$ cat config.mk
export PLATFORM = ihp-sg13g2
export DESIGN_NAME = uart_rx_param
export DESIGN_NICKNAME = d
export VERILOG_FILES = /design/src/rtl/uart_rx_param.sv
export SDC_FILE = /design/constraint.sdc
export NUM_CORES = 1
export LEC_CHECK = 0
export BUFFER_PORTS_ARGS = -buffer_cell sg13g2_buf_4
export CAP_MARGIN = 20
export CORE_ASPECT_RATIO = 2
export CORE_MARGIN = 25
export CORE_UTILIZATION = 39
export DETAILED_ROUTE_END_ITERATION = 6
export HOLD_SLACK_MARGIN = 0.06
export SLEW_MARGIN = 20
export SYNTH_ARGS = -nofsm -noshare
export SYNTH_HDL_FRONTEND = slang
export SYNTH_SLANG_ARGS = --single-unit
$ cat constraint.sdc
create_clock -name clk -period 1 [get_ports clk]
set_input_delay 0.2 -clock clk [delete_from_list [all_inputs] [get_ports clk]]
set_output_delay 0.2 -clock clk [all_outputs]
set_load 0.01 [all_outputs]
$ cat src/rtl/uart_rx_param.sv
// Parametrised UART receiver: 2-flop synchroniser, mid-bit sampling, start-glitch rejection,
// optional odd/even parity, framing/parity flags qualified by a one-cycle out_valid strobe.
module uart_rx_param #(
  parameter int CLKS_PER_BIT = 434,
  parameter int DATA_BITS    = 8,
  parameter int PARITY       = 0
) (
  input  logic                 clk,
  input  logic                 rst,
  input  logic                 RXD,
  output logic [DATA_BITS-1:0] out,
  output logic                 out_valid,
  output logic                 frame_err,
  output logic                 parity_err,
  output logic                 busy
);

  localparam int CNT_W = $clog2(CLKS_PER_BIT);
  localparam int IDX_W = $clog2(DATA_BITS + 1);
  localparam int HALF  = CLKS_PER_BIT / 2;

  localparam logic [CNT_W-1:0] CNT_LAST = CNT_W'(CLKS_PER_BIT - 1);
  localparam logic [CNT_W-1:0] CNT_MID  = CNT_W'(HALF - 1);
  localparam logic [IDX_W-1:0] IDX_LAST = IDX_W'(DATA_BITS - 1);
  localparam logic             PAR_ODD  = (PARITY == 1);

  typedef enum logic [2:0] {
    S_IDLE,
    S_START,
    S_DATA,
    S_PARITY,
    S_STOP,
    S_WAIT_HIGH
  } state_t;

  state_t               state_q, state_d;
  logic [1:0]           sync_q;
  logic                 rx_s;
  logic [CNT_W-1:0]     cnt_q, cnt_d;
  logic [IDX_W-1:0]     idx_q, idx_d;
  logic [DATA_BITS-1:0] shift_q, shift_d;
  logic                 pmis_q, pmis_d;
  logic [DATA_BITS-1:0] out_q, out_d;
  logic                 valid_q, valid_d;
  logic                 ferr_q, ferr_d;
  logic                 perr_q, perr_d;
  logic                 bit_end;

  function automatic logic parity_mismatch(input logic [DATA_BITS-1:0] data, input logic pbit);
    if (PARITY == 0) begin
      return 1'b0;
    end
    return ((^data) ^ pbit) != PAR_ODD;
  endfunction

  assign rx_s    = sync_q[1];
  assign bit_end = (cnt_q == CNT_LAST);

  // Control state, synchroniser and output registers
  always_ff @(posedge clk) begin
    if (rst) begin
      sync_q  <= 2'b11;
      state_q <= S_IDLE;
      cnt_q   <= '0;
      idx_q   <= '0;
      pmis_q  <= 1'b0;
      out_q   <= '0;
      valid_q <= 1'b0;
      ferr_q  <= 1'b0;
      perr_q  <= 1'b0;
    end else begin
      sync_q  <= {sync_q[0], RXD};
      state_q <= state_d;
      cnt_q   <= cnt_d;
      idx_q   <= idx_d;
      pmis_q  <= pmis_d;
      out_q   <= out_d;
      valid_q <= valid_d;
      ferr_q  <= ferr_d;
      perr_q  <= perr_d;
    end
  end

  // Shift register holds only data and needs no reset
  always_ff @(posedge clk) begin
    shift_q <= shift_d;
  end

  always_comb begin
    state_d = state_q;
    cnt_d   = cnt_q;
    idx_d   = idx_q;
    shift_d = shift_q;
    pmis_d  = pmis_q;
    out_d   = out_q;
    valid_d = 1'b0;
    ferr_d  = ferr_q;
    perr_d  = perr_q;

    case (state_q)
      S_IDLE: begin
        if (!rx_s) begin
          state_d = S_START;
          cnt_d   = '0;
        end
      end

      S_START: begin
        if (cnt_q == CNT_MID) begin
          cnt_d = '0;
          idx_d = '0;
          // A start bit that is gone by mid-bit is line noise
          state_d = rx_s ? S_IDLE : S_DATA;
        end else begin
          cnt_d = cnt_q + CNT_W'(1);
        end
      end

      S_DATA: begin
        if (bit_end) begin
          cnt_d   = '0;
          shift_d = {rx_s, shift_q[DATA_BITS-1:1]};
          idx_d   = idx_q + IDX_W'(1);
          if (idx_q == IDX_LAST) begin
            state_d = (PARITY != 0) ? S_PARITY : S_STOP;
          end
        end else begin
          cnt_d = cnt_q + CNT_W'(1);
        end
      end

      S_PARITY: begin
        if (bit_end) begin
          cnt_d   = '0;
          pmis_d  = parity_mismatch(shift_q, rx_s);
          state_d = S_STOP;
        end else begin
          cnt_d = cnt_q + CNT_W'(1);
        end
      end

      S_STOP: begin
        if (bit_end) begin
          cnt_d   = '0;
          out_d   = shift_q;
          valid_d = 1'b1;
          ferr_d  = ~rx_s;
          perr_d  = (PARITY != 0) ? pmis_q : 1'b0;
          // Leaving at mid-stop lets a back-to-back start edge be caught
          state_d = rx_s ? S_IDLE : S_WAIT_HIGH;
        end else begin
          cnt_d = cnt_q + CNT_W'(1);
        end
      end

      S_WAIT_HIGH: begin
        if (rx_s) begin
          state_d = S_IDLE;
        end
      end

      default: begin
        state_d = S_IDLE;
      end
    endcase
  end

  assign out        = out_q;
  assign out_valid  = valid_q;
  assign frame_err  = ferr_q;
  assign parity_err = perr_q;
  assign busy       = (state_q != S_IDLE);

endmodule

==> results.toml, run 1 <==
[floorplan]
core_um2 = 8760
row_count = 35
nWellTaps = 0
io_pins = 15
die_area_um2 = 21500
die_x_um = 117
initial_core_util = 0.399
die_h_um = 184

[setup_path]
path_class = "flip-flop to flip-flop"
cp-start-kind = "flip-flop"
slowest_delay_ns = 0.21
crit_fanout = 4
cpMaxStageDelayCell = "dfrbpq_2"
cp.required_ns = 1.11
cp_data_arrival_time_ns = 1.24
cp-end-kind = "flip-flop"
crit_chain = "nor2b_2, nand4_1, buf_1, o21ai_1, and3_2, mux2_1"

[layout]
ff_latch_area_um2 = 1780
n_fill_cell = 510
mostFrequentLayoutCell = "buf_1"
syn_to_final_growth_pct = 37.4
final_cell_mix = "buf_1 (63), tiehi (36), dfrbpq_1 (27)"
multiInputGateArea_um2 = 1600
final_nets = 320
drive_above_1_share = 0.280
antenna_cells = 0

[placed_design]
gp_congestion = 0.480
io_buffers = 13
place_hpwl_um = 4900
pre_cts_ws_ns = -0.160

[outcome]
violations = "negative setup slack"
status = "complete, but fails checks"

[min_path]
hold_path.class = "input pin to flip-flop"

[grt]
grt_overflow_total = 0
grt_use_total = 0.0430
grt_pass1_wl_um = 10000
grt_pass1_vias = 1576
antenna_found_initial = 0
grt_max_degree = 9

[drt]
wl_um = 6320
dr_wl_metal3_um = 2020
first_pass_iters = 4
drc = 0
vias_per_cell = 5.01
num_vias = 1607
wl_per_cell_um = 19.7
wl_metal2_um = 4060
drt_iter0_markers = 71
route.metal4.wl_um = 248
detail-route-antenna-nets = 0

[power]
seq_power_share = 0.619
vdd_drop_max_uv = 4770
p_leak_nw = 270
p_int_w = 0.00263
pwr-share-clk = 0.216
switchingPower_w = 0.000614
pwr_density_cell_nw_per_um2 = 675
comb_power_share = 0.165
power.share.switching = 0.189

[clocking]
cts_root_buffer = "buf_4"
cts.hold.buffers_added = 0
clkSlewWorstSetupHoldPaths_ns = 0.04
clkLatencyLatePin_ns = 0.22
cts.sinks = 36
cts_htree_levels = 3
tritoncts = "built"
cts_inserted_buffers = 9
clockBufferDepth = 2

[yosys]
synth.cell_area_um2 = 3500
synth_cell_types = 34
syn_inst = 186
synth_seq_cells = 36
ys_seq_area_frac = 0.504
synth_area_per_cell_um2 = 18.8
synth_warnings = 1

[sta]
max_slew.worst_pin.slew_ns = 0.167
hold_violations = 0
setup_tns_ns = -2.23
fmax_ghz = 0.887
drv_fanout = 0
rsz0062_at_grt = "true"
finalCritPeriodShare = 1.13
skew_ns = 0.00635
slew_viol_final = 0
finalSetupViolations = 33
slew_headroom = 0.933
layout_setup_ws_ns = -0.128
fin_crit_ns = 1.13

[job]
maxCapViolCount = 0
==> worst max-delay path: cells and delay by family (launching register included) <==
| family | cells | cell delay, ns |
|---|---|---|
| buffers and inverters | 1 | 0.11 |
| and+or+nand+nor | 3 | 0.45 |
| AOI/OAI and AO/OA | 1 | 0.08 |
| muxes | 1 | 0.17 |
| DFF | 1 | 0.21 |
==> per-stage QoR <==
| stage | hold slack, ns | power (W) | cell area [um^2] | cells | util |
|---|---|---|---|---|---|
| floorplan | 0.266 | 0.00233 | 3770 | 221 | - |
| global placement | 0.270 | 0.00241 | 4300 | 284 | 0.490 |
| detailed placement | 0.275 | 0.00241 | 4300 | 284 | 0.490 |
| CTS | 0.141 | 0.00325 | 4730 | 316 | 0.540 |
| global route | 0.134 | 0.00338 | 4810 | 321 | 0.549 |
| finish | 0.153 | 0.00325 | 4810 | 321 | 0.549 |
==> synthesized netlist by cell type <==
library cell  number  share of area
nor3_1            12          0.031
or3_1              1         0.0036
a22oi_1            2         0.0062
nor3_2             2         0.0093
nor2b_1           13          0.034
buf_4              2         0.0083
mux2_2             9          0.051
a21oi_1            5          0.013
xor2_1             6          0.025
and2_1             5          0.013
dfrbpq_1          36           0.50
nor4_2             1         0.0062
buf_8              4          0.027
o21ai_1            4          0.010
inv_1              8          0.012
and4_1             2         0.0083
nand3b_1           4          0.015
a21o_1             1         0.0036
nand4_1            7          0.022
nand2_1            5          0.010
nand2b_1           5          0.013
and3_1             2         0.0073
nand2_2            2         0.0062
or2_1              4          0.010
buf_1              5          0.010
tielo              1         0.0021
xnor2_1            1         0.0041
nor2_2             2         0.0062
nand3_1            7          0.018
nor4_1             1         0.0031
mux2_1            14          0.073
nor2_1             9          0.019
a221oi_1           3          0.012
tiehi              1         0.0021
==> what timing repair did <==
action | CTS | global route
setup buffers | 18 | 10
pin swaps | 18 | 16
setup endpoints to repair | 33 | 34
resized for setup | 30 | 12
==> final cells by class <==
cell class                      count  share of cell area
Timing Repair Buffer               96               0.196
Clock inverter                      4             0.00453
Sequential cell                    36               0.370
Clock buffer                       11              0.0302
Inverter                            8             0.00981
Multi-Input combinational cell    129               0.333
Tie cell                           37              0.0558
==> flip-flops by register name, summed over array words and instances (netlist names) <==
register   cells
cnt_q          9
out            8
shift_q        8
idx_q          4
state_q        3
sync_q         2
frame_err      1
out_valid      1
==> power groups by stage <==
stage	registers [W]	logic, W	clock network (W)
after floorplan	0.00203	0.000304	0
after global placement	0.00203	0.000388	0
after detailed placement	0.00203	0.000387	0
after CTS	0.00200	0.000515	0.000733
after global routing	0.00201	0.000584	0.000788
final	0.00201	0.000536	0.000702
==> kinds of logic after synthesis <==
family / count (synthesis) / synth area share
AND/OR/NAND/NOR: 84 / 0.235
flip-flops: 36 / 0.504
multiplexers: 23 / 0.124
buffers and inverters: 19 / 0.0581
AO/OA/AOI/OAI: 15 / 0.0456
XOR/XNOR: 7 / 0.0290
other: 2 / 0.00415
==> final timing paths <==
kind	startpoint	to	slack, ns	cells past startpoint
worst min register to register	sync_q[0]	sync_q[1]	0.29	1
worst min-delay path	RXD	sync_q[0]	0.15	2
worst max-delay path	cnt_q[6]	state_q[1]	-0.13	6
worst max register to register	cnt_q[6]	state_q[1]	-0.13	6
==> metal layers <==
metal / up-vias / track usage / share of wire
Metal2: 670 / 0.136 / 0.64
Metal3: 29 / 0.0467 / 0.32
Metal1: 908 / - / -
Metal4: 0 / 0.00132 / 0.039
Metal5: - / 0 / 0
No activity file was read; power rests on OpenSTA's default activity.
==> inputs of run 2 (changes only) <==
- CTS_CLUSTER_DIAMETER: default -> 100
- PLACE_DENSITY: default -> 0.62
==> results.toml, run 2 (same netlist as run 1, synthesis figures left out) <==
[outcome]
status = "complete, but fails checks"
violations = "negative setup slack"

[setup_path]
crit_end = "cnt_q[4]"
cp_data_arrival_time_ns = 1.19
crit_top_cell = "buf_2"
slowest_delay_ns = 0.21
crit_fanout = 7
r2r_slack_ns = -0.10
critPathLaunch = "state_q[2]"
cpMaxStageDelayCell = "dfrbpq_2"
worst-path-stages = 7
worstReg2RegStart = "state_q[2]"
r2r_end = "cnt_q[4]"
r2r_cells = 7
cp.buffers_inverters = 3
cp-end-kind = "flip-flop"
cp.required_ns = 1.09
crit_chain = "buf_2, inv_2, mux2_2, buf_2, nand4_1, or2_1, a221oi_1"
path_class = "flip-flop to flip-flop"
crit_family = "simple AND/OR/NAND/NOR gates"
cp-start-kind = "flip-flop"

[power]
p_leak_nw = 264
vdd_drop_max_uv = 7520
pwr_density_cell_nw_per_um2 = 669

[drt]
vias_per_cell = 5.14
wl_per_cell_um = 20.6
top_layer = "Metal4"
dr_wl_metal3_um = 2120
first_pass_iters = 4
drt_iter0_markers = 126
num_vias = 1697
route.metal4.wl_um = 440
detail-route-antenna-nets = 0
wl_metal2_um = 4230
drc = 0
wl_um = 6780

[sta]
drv_fanout = 0
fmax_ghz = 0.909
skew_ns = 0.00635
fin_crit_ns = 1.10
finalCritPeriodShare = 1.10
worst_hold_slack_ns = 0.118
hold_violations = 0
slew_headroom = 0.913
max_slew.worst_pin.slew_ns = 0.219
finalSetupViolations = 33
rsz0062_at_grt = "true"
slew_viol_final = 0
layout_setup_ws_ns = -0.100
setup_tns_ns = -2.47

[floorplan]
die_h_um = 184
nWellTaps = 0
io_pins = 15
initial_core_util = 0.399
row_count = 35
die_x_um = 117
core_um2 = 8760
die_area_um2 = 21500

[clocking]
clkSlewWorstSetupHoldPaths_ns = 0.04
cts_htree_levels = 3
cts_inserted_buffers = 9
clkLatencyLatePin_ns = 0.23
cts.sinks = 36
clockBufferDepth = 2
cts.hold.buffers_added = 0
cts_root_buffer = "buf_4"
tritoncts = "built"

[layout]
antenna_cells = 0
utilization = 0.562
mostFrequentLayoutCell = "buf_1"
final_nets = 329
largest_register_ff_count = 9
final_cell_mix = "buf_1 (70), tiehi (36), dfrbpq_1 (25)"
largest-register = "cnt_q"
syn_to_final_growth_pct = 40.8
drive_above_1_share = 0.273

[placed_design]
place_hpwl_um = 5020
pre_cts_ws_ns = -0.124
gp_congestion = 0.488
io_buffers = 13

[grt]
grt_overflow_total = 0
grt_use_total = 0.0467
grt_pass1_vias = 1729
grt_max_degree = 9
antenna_found_initial = 0
grt_pass1_wl_um = 11000

[min_path]
hold_path.class = "input pin to flip-flop"

[job]
maxCapViolCount = 0
==> run 2: worst min path at each step <==
stage                         start   endpoint  slack (ns)  cells past startpoint
after floorplan           sync_q[0]  sync_q[1]        0.27                      1
after global placement    sync_q[0]  sync_q[1]        0.27                      1
after detailed placement  sync_q[0]  sync_q[1]        0.27                      1
after CTS                       rst   idx_q[3]        0.11                      2
after global routing            rst   idx_q[3]        0.11                      2
final                           rst   idx_q[3]        0.12                      2
==> run 2: cell type report <==
cell class | count | area (um^2)
clock inverter | 4 | 21.8
fill | 511 | 3840
timing repair buffer | 105 | 1080
sequential | 36 | 1780
clock buffer | 11 | 145
tie | 37 | 269
multi-input combinational | 129 | 1580
inverter | 8 | 47.2
==> run 2: timing repair <==
item,in CTS,in global routing
setup buffers,27,6
resized for setup,32,9
pin swaps,17,5
setup endpoints to repair,33,34
==> run 2: report_power, final <==
part | internal (W) | switching (W)
Sequential | 0.00199 | 0.0000230
Combinational | 0.000297 | 0.000264
Clock | 0.000364 | 0.000358
Total | 0.00265 | 0.000645
==> run 2: layer usage <==
metal,global-route usage,vias to the layer above
Metal1,-,924
Metal2,0.145,722
Metal3,0.0524,51
Metal4,0.00198,0
Metal5,0,-
==> run 2: per-stage QoR <==
stage / power [W] / instance area [um^2] / std cells
after floorplan: 0.00233 / 3770 / 221
after global placement: 0.00242 / 4330 / 285
after detailed placement: 0.00242 / 4330 / 285
after CTS: 0.00326 / 4840 / 325
after global routing: 0.00344 / 4930 / 330
final: 0.00330 / 4930 / 330
==> inputs of run 3 (changes only) <==
- SETUP_SLACK_MARGIN: default -> 0.3
==> results.toml, run 3 (same netlist as run 1, synthesis figures left out) <==
[outcome]
status = "complete, but fails checks"
violations = "negative setup slack"

[power]
total_power_w = 0.00322
vdd_drop_max_uv = 2890
pwr_density_cell_nw_per_um2 = 652
p_leak_nw = 266

[min_path]
holdPathEnd = "sync_q[0]"
hold_path.class = "input pin to flip-flop"
hp-start = "RXD"
hold_depth = 2

[setup_path]
crit_fanout = 3
slowest_delay_ns = 0.19
r2r_cells = 7
cp_data_arrival_time_ns = 1.19
r2r_slack_ns = -0.11
path_class = "flip-flop to flip-flop"
cp-start-kind = "flip-flop"
cp.required_ns = 1.08
worstReg2RegStart = "cnt_q[5]"
cp-end-kind = "flip-flop"
crit_chain = "nand2_2, nor4_2, buf_1, nand3_1, buf_2, or2_1, a221oi_1"
r2r_end = "idx_q[3]"
cpMaxStageDelayCell = "dfrbpq_2"

[layout]
n_fill_cell = 502
final_nets = 332
antenna_cells = 0
drive_above_1_share = 0.291
largest_register_ff_count = 9
final_area_um2 = 4940
utilization = 0.564
largest-register = "cnt_q"
final_cell_mix = "buf_1 (73), tiehi (36), dfrbpq_1 (19)"
syn_to_final_growth_pct = 41.3
mostFrequentLayoutCell = "buf_1"

[placed_design]
place_hpwl_um = 4770
gp_congestion = 0.485
placed_cell_area_um2 = 4300
io_buffers = 13

[clocking]
tritoncts = "built"
cts_inserted_buffers = 9
cts.hold.buffers_added = 0
cts_htree_levels = 3
clockBufferDepth = 2
clkLatencyLatePin_ns = 0.22
cts_root_buffer = "buf_4"
cts.sinks = 36
clkSlewWorstSetupHoldPaths_ns = 0.04

[drt]
detail-route-antenna-nets = 0
wl_per_cell_um = 19.2
num_vias = 1667
vias_per_cell = 5.01
drc = 0
first_pass_iters = 4
drt_iter0_markers = 116
wl_um = 6410

[floorplan]
initial_core_util = 0.399
die_h_um = 184
io_pins = 15
nWellTaps = 0
row_count = 35
die_area_um2 = 21500
die_x_um = 117
core_um2 = 8760

[sta]
finalSetupViolations = 34
max_slew.worst_pin.slew_ns = 0.164
skew_ns = 0.00578
slew_viol_final = 0
hold_violations = 0
finalCritPeriodShare = 1.11
rsz0062_at_grt = "true"
worst_hold_slack_ns = 0.149
fmax_ghz = 0.900
drv_fanout = 0
fin_crit_ns = 1.11
slew_headroom = 0.935
layout_setup_ws_ns = -0.111

[grt]
grt_pass1_vias = 1717
grt_pass1_wl_um = 10200
antenna_found_initial = 0
grt_overflow_total = 0
grt_max_degree = 9
grt_use_total = 0.0443

[job]
maxCapViolCount = 0
## run 3: cell types whose count changed in the layout (fill, tap and decap cells not counted), moves of 2 or more
cell      before  now
buf_8          9   13
buf_2         12   18
nor3_2         6    8
dfrbpq_2      11   17
buf_4         24   15
inv_2          2    0
nor3_1         8    6
dfrbpq_1      25   19
buf_1         70   73
inv_1         10   12
## run 3: how the worst max path moves through the flow
stage                           from       end  slack (ns)  cells after the start
after floorplan             cnt_q[4]    out[0]       -0.05                      6
after global placement    state_q[1]  cnt_q[5]       -0.12                      6
after detailed placement  state_q[1]  cnt_q[4]       -0.12                      6
after CTS                   cnt_q[6]  cnt_q[4]       -0.12                      6
after global routing        cnt_q[5]  idx_q[3]       -0.21                      7
final                       cnt_q[5]  idx_q[3]       -0.11                      7
## run 3: report_power, final
part           total (W)  internal (W)  switching, W
registers        0.00200       0.00199     0.0000165
logic           0.000499      0.000252      0.000247
clock network   0.000718      0.000364      0.000354
total            0.00322       0.00260      0.000618
## run 3: routing by layer
layer,vias up,wire [um],global-route usage,part of all wire
Metal5,-,0,0,0
Metal4,0,223,0.00286,0.035
Metal2,705,4100,0.131,0.64
Metal3,32,2090,0.0537,0.33
Metal1,930,-,-,-
## run 3: area by class of cell
cell class,instances,area (um^2),area share
tie cells,37,269,0.0543
inverters,8,43.5,0.00881
clock buffers,11,145,0.0294
multi-input cells,129,1600,0.323
flip-flops and latches,36,1790,0.363
clock inverters,4,21.8,0.00441
repair buffers,108,1070,0.217
## run 3: stage by stage
step | setup TNS (ns) | setup WS, ns | cells
after floorplan | -0.584 | -0.0516 | 221
after global placement | -2.62 | -0.120 | 289
after detailed placement | -3.12 | -0.125 | 289
after CTS | -2.77 | -0.119 | 325
after global routing | -5.09 | -0.205 | 333
final | -2.48 | -0.111 | 333
## run 3: repair_timing
action                                  CTS  global route
hold endpoints to repair                  0             0
gates resized for setup                  42            12
endpoints found under the setup margin   45            45
cloned                                    0             0
pin swaps                                 9            14
setup buffers                            21             8
## run 3: critical path: cells and delay by family, from the launching register on
kind / cells / cell delay, ns
AND/OR/NAND/NOR: 4 / 0.41
AO/OA/AOI/OAI: 1 / 0.15
buffers and inverters: 2 / 0.21
flip-flops: 1 / 0.19
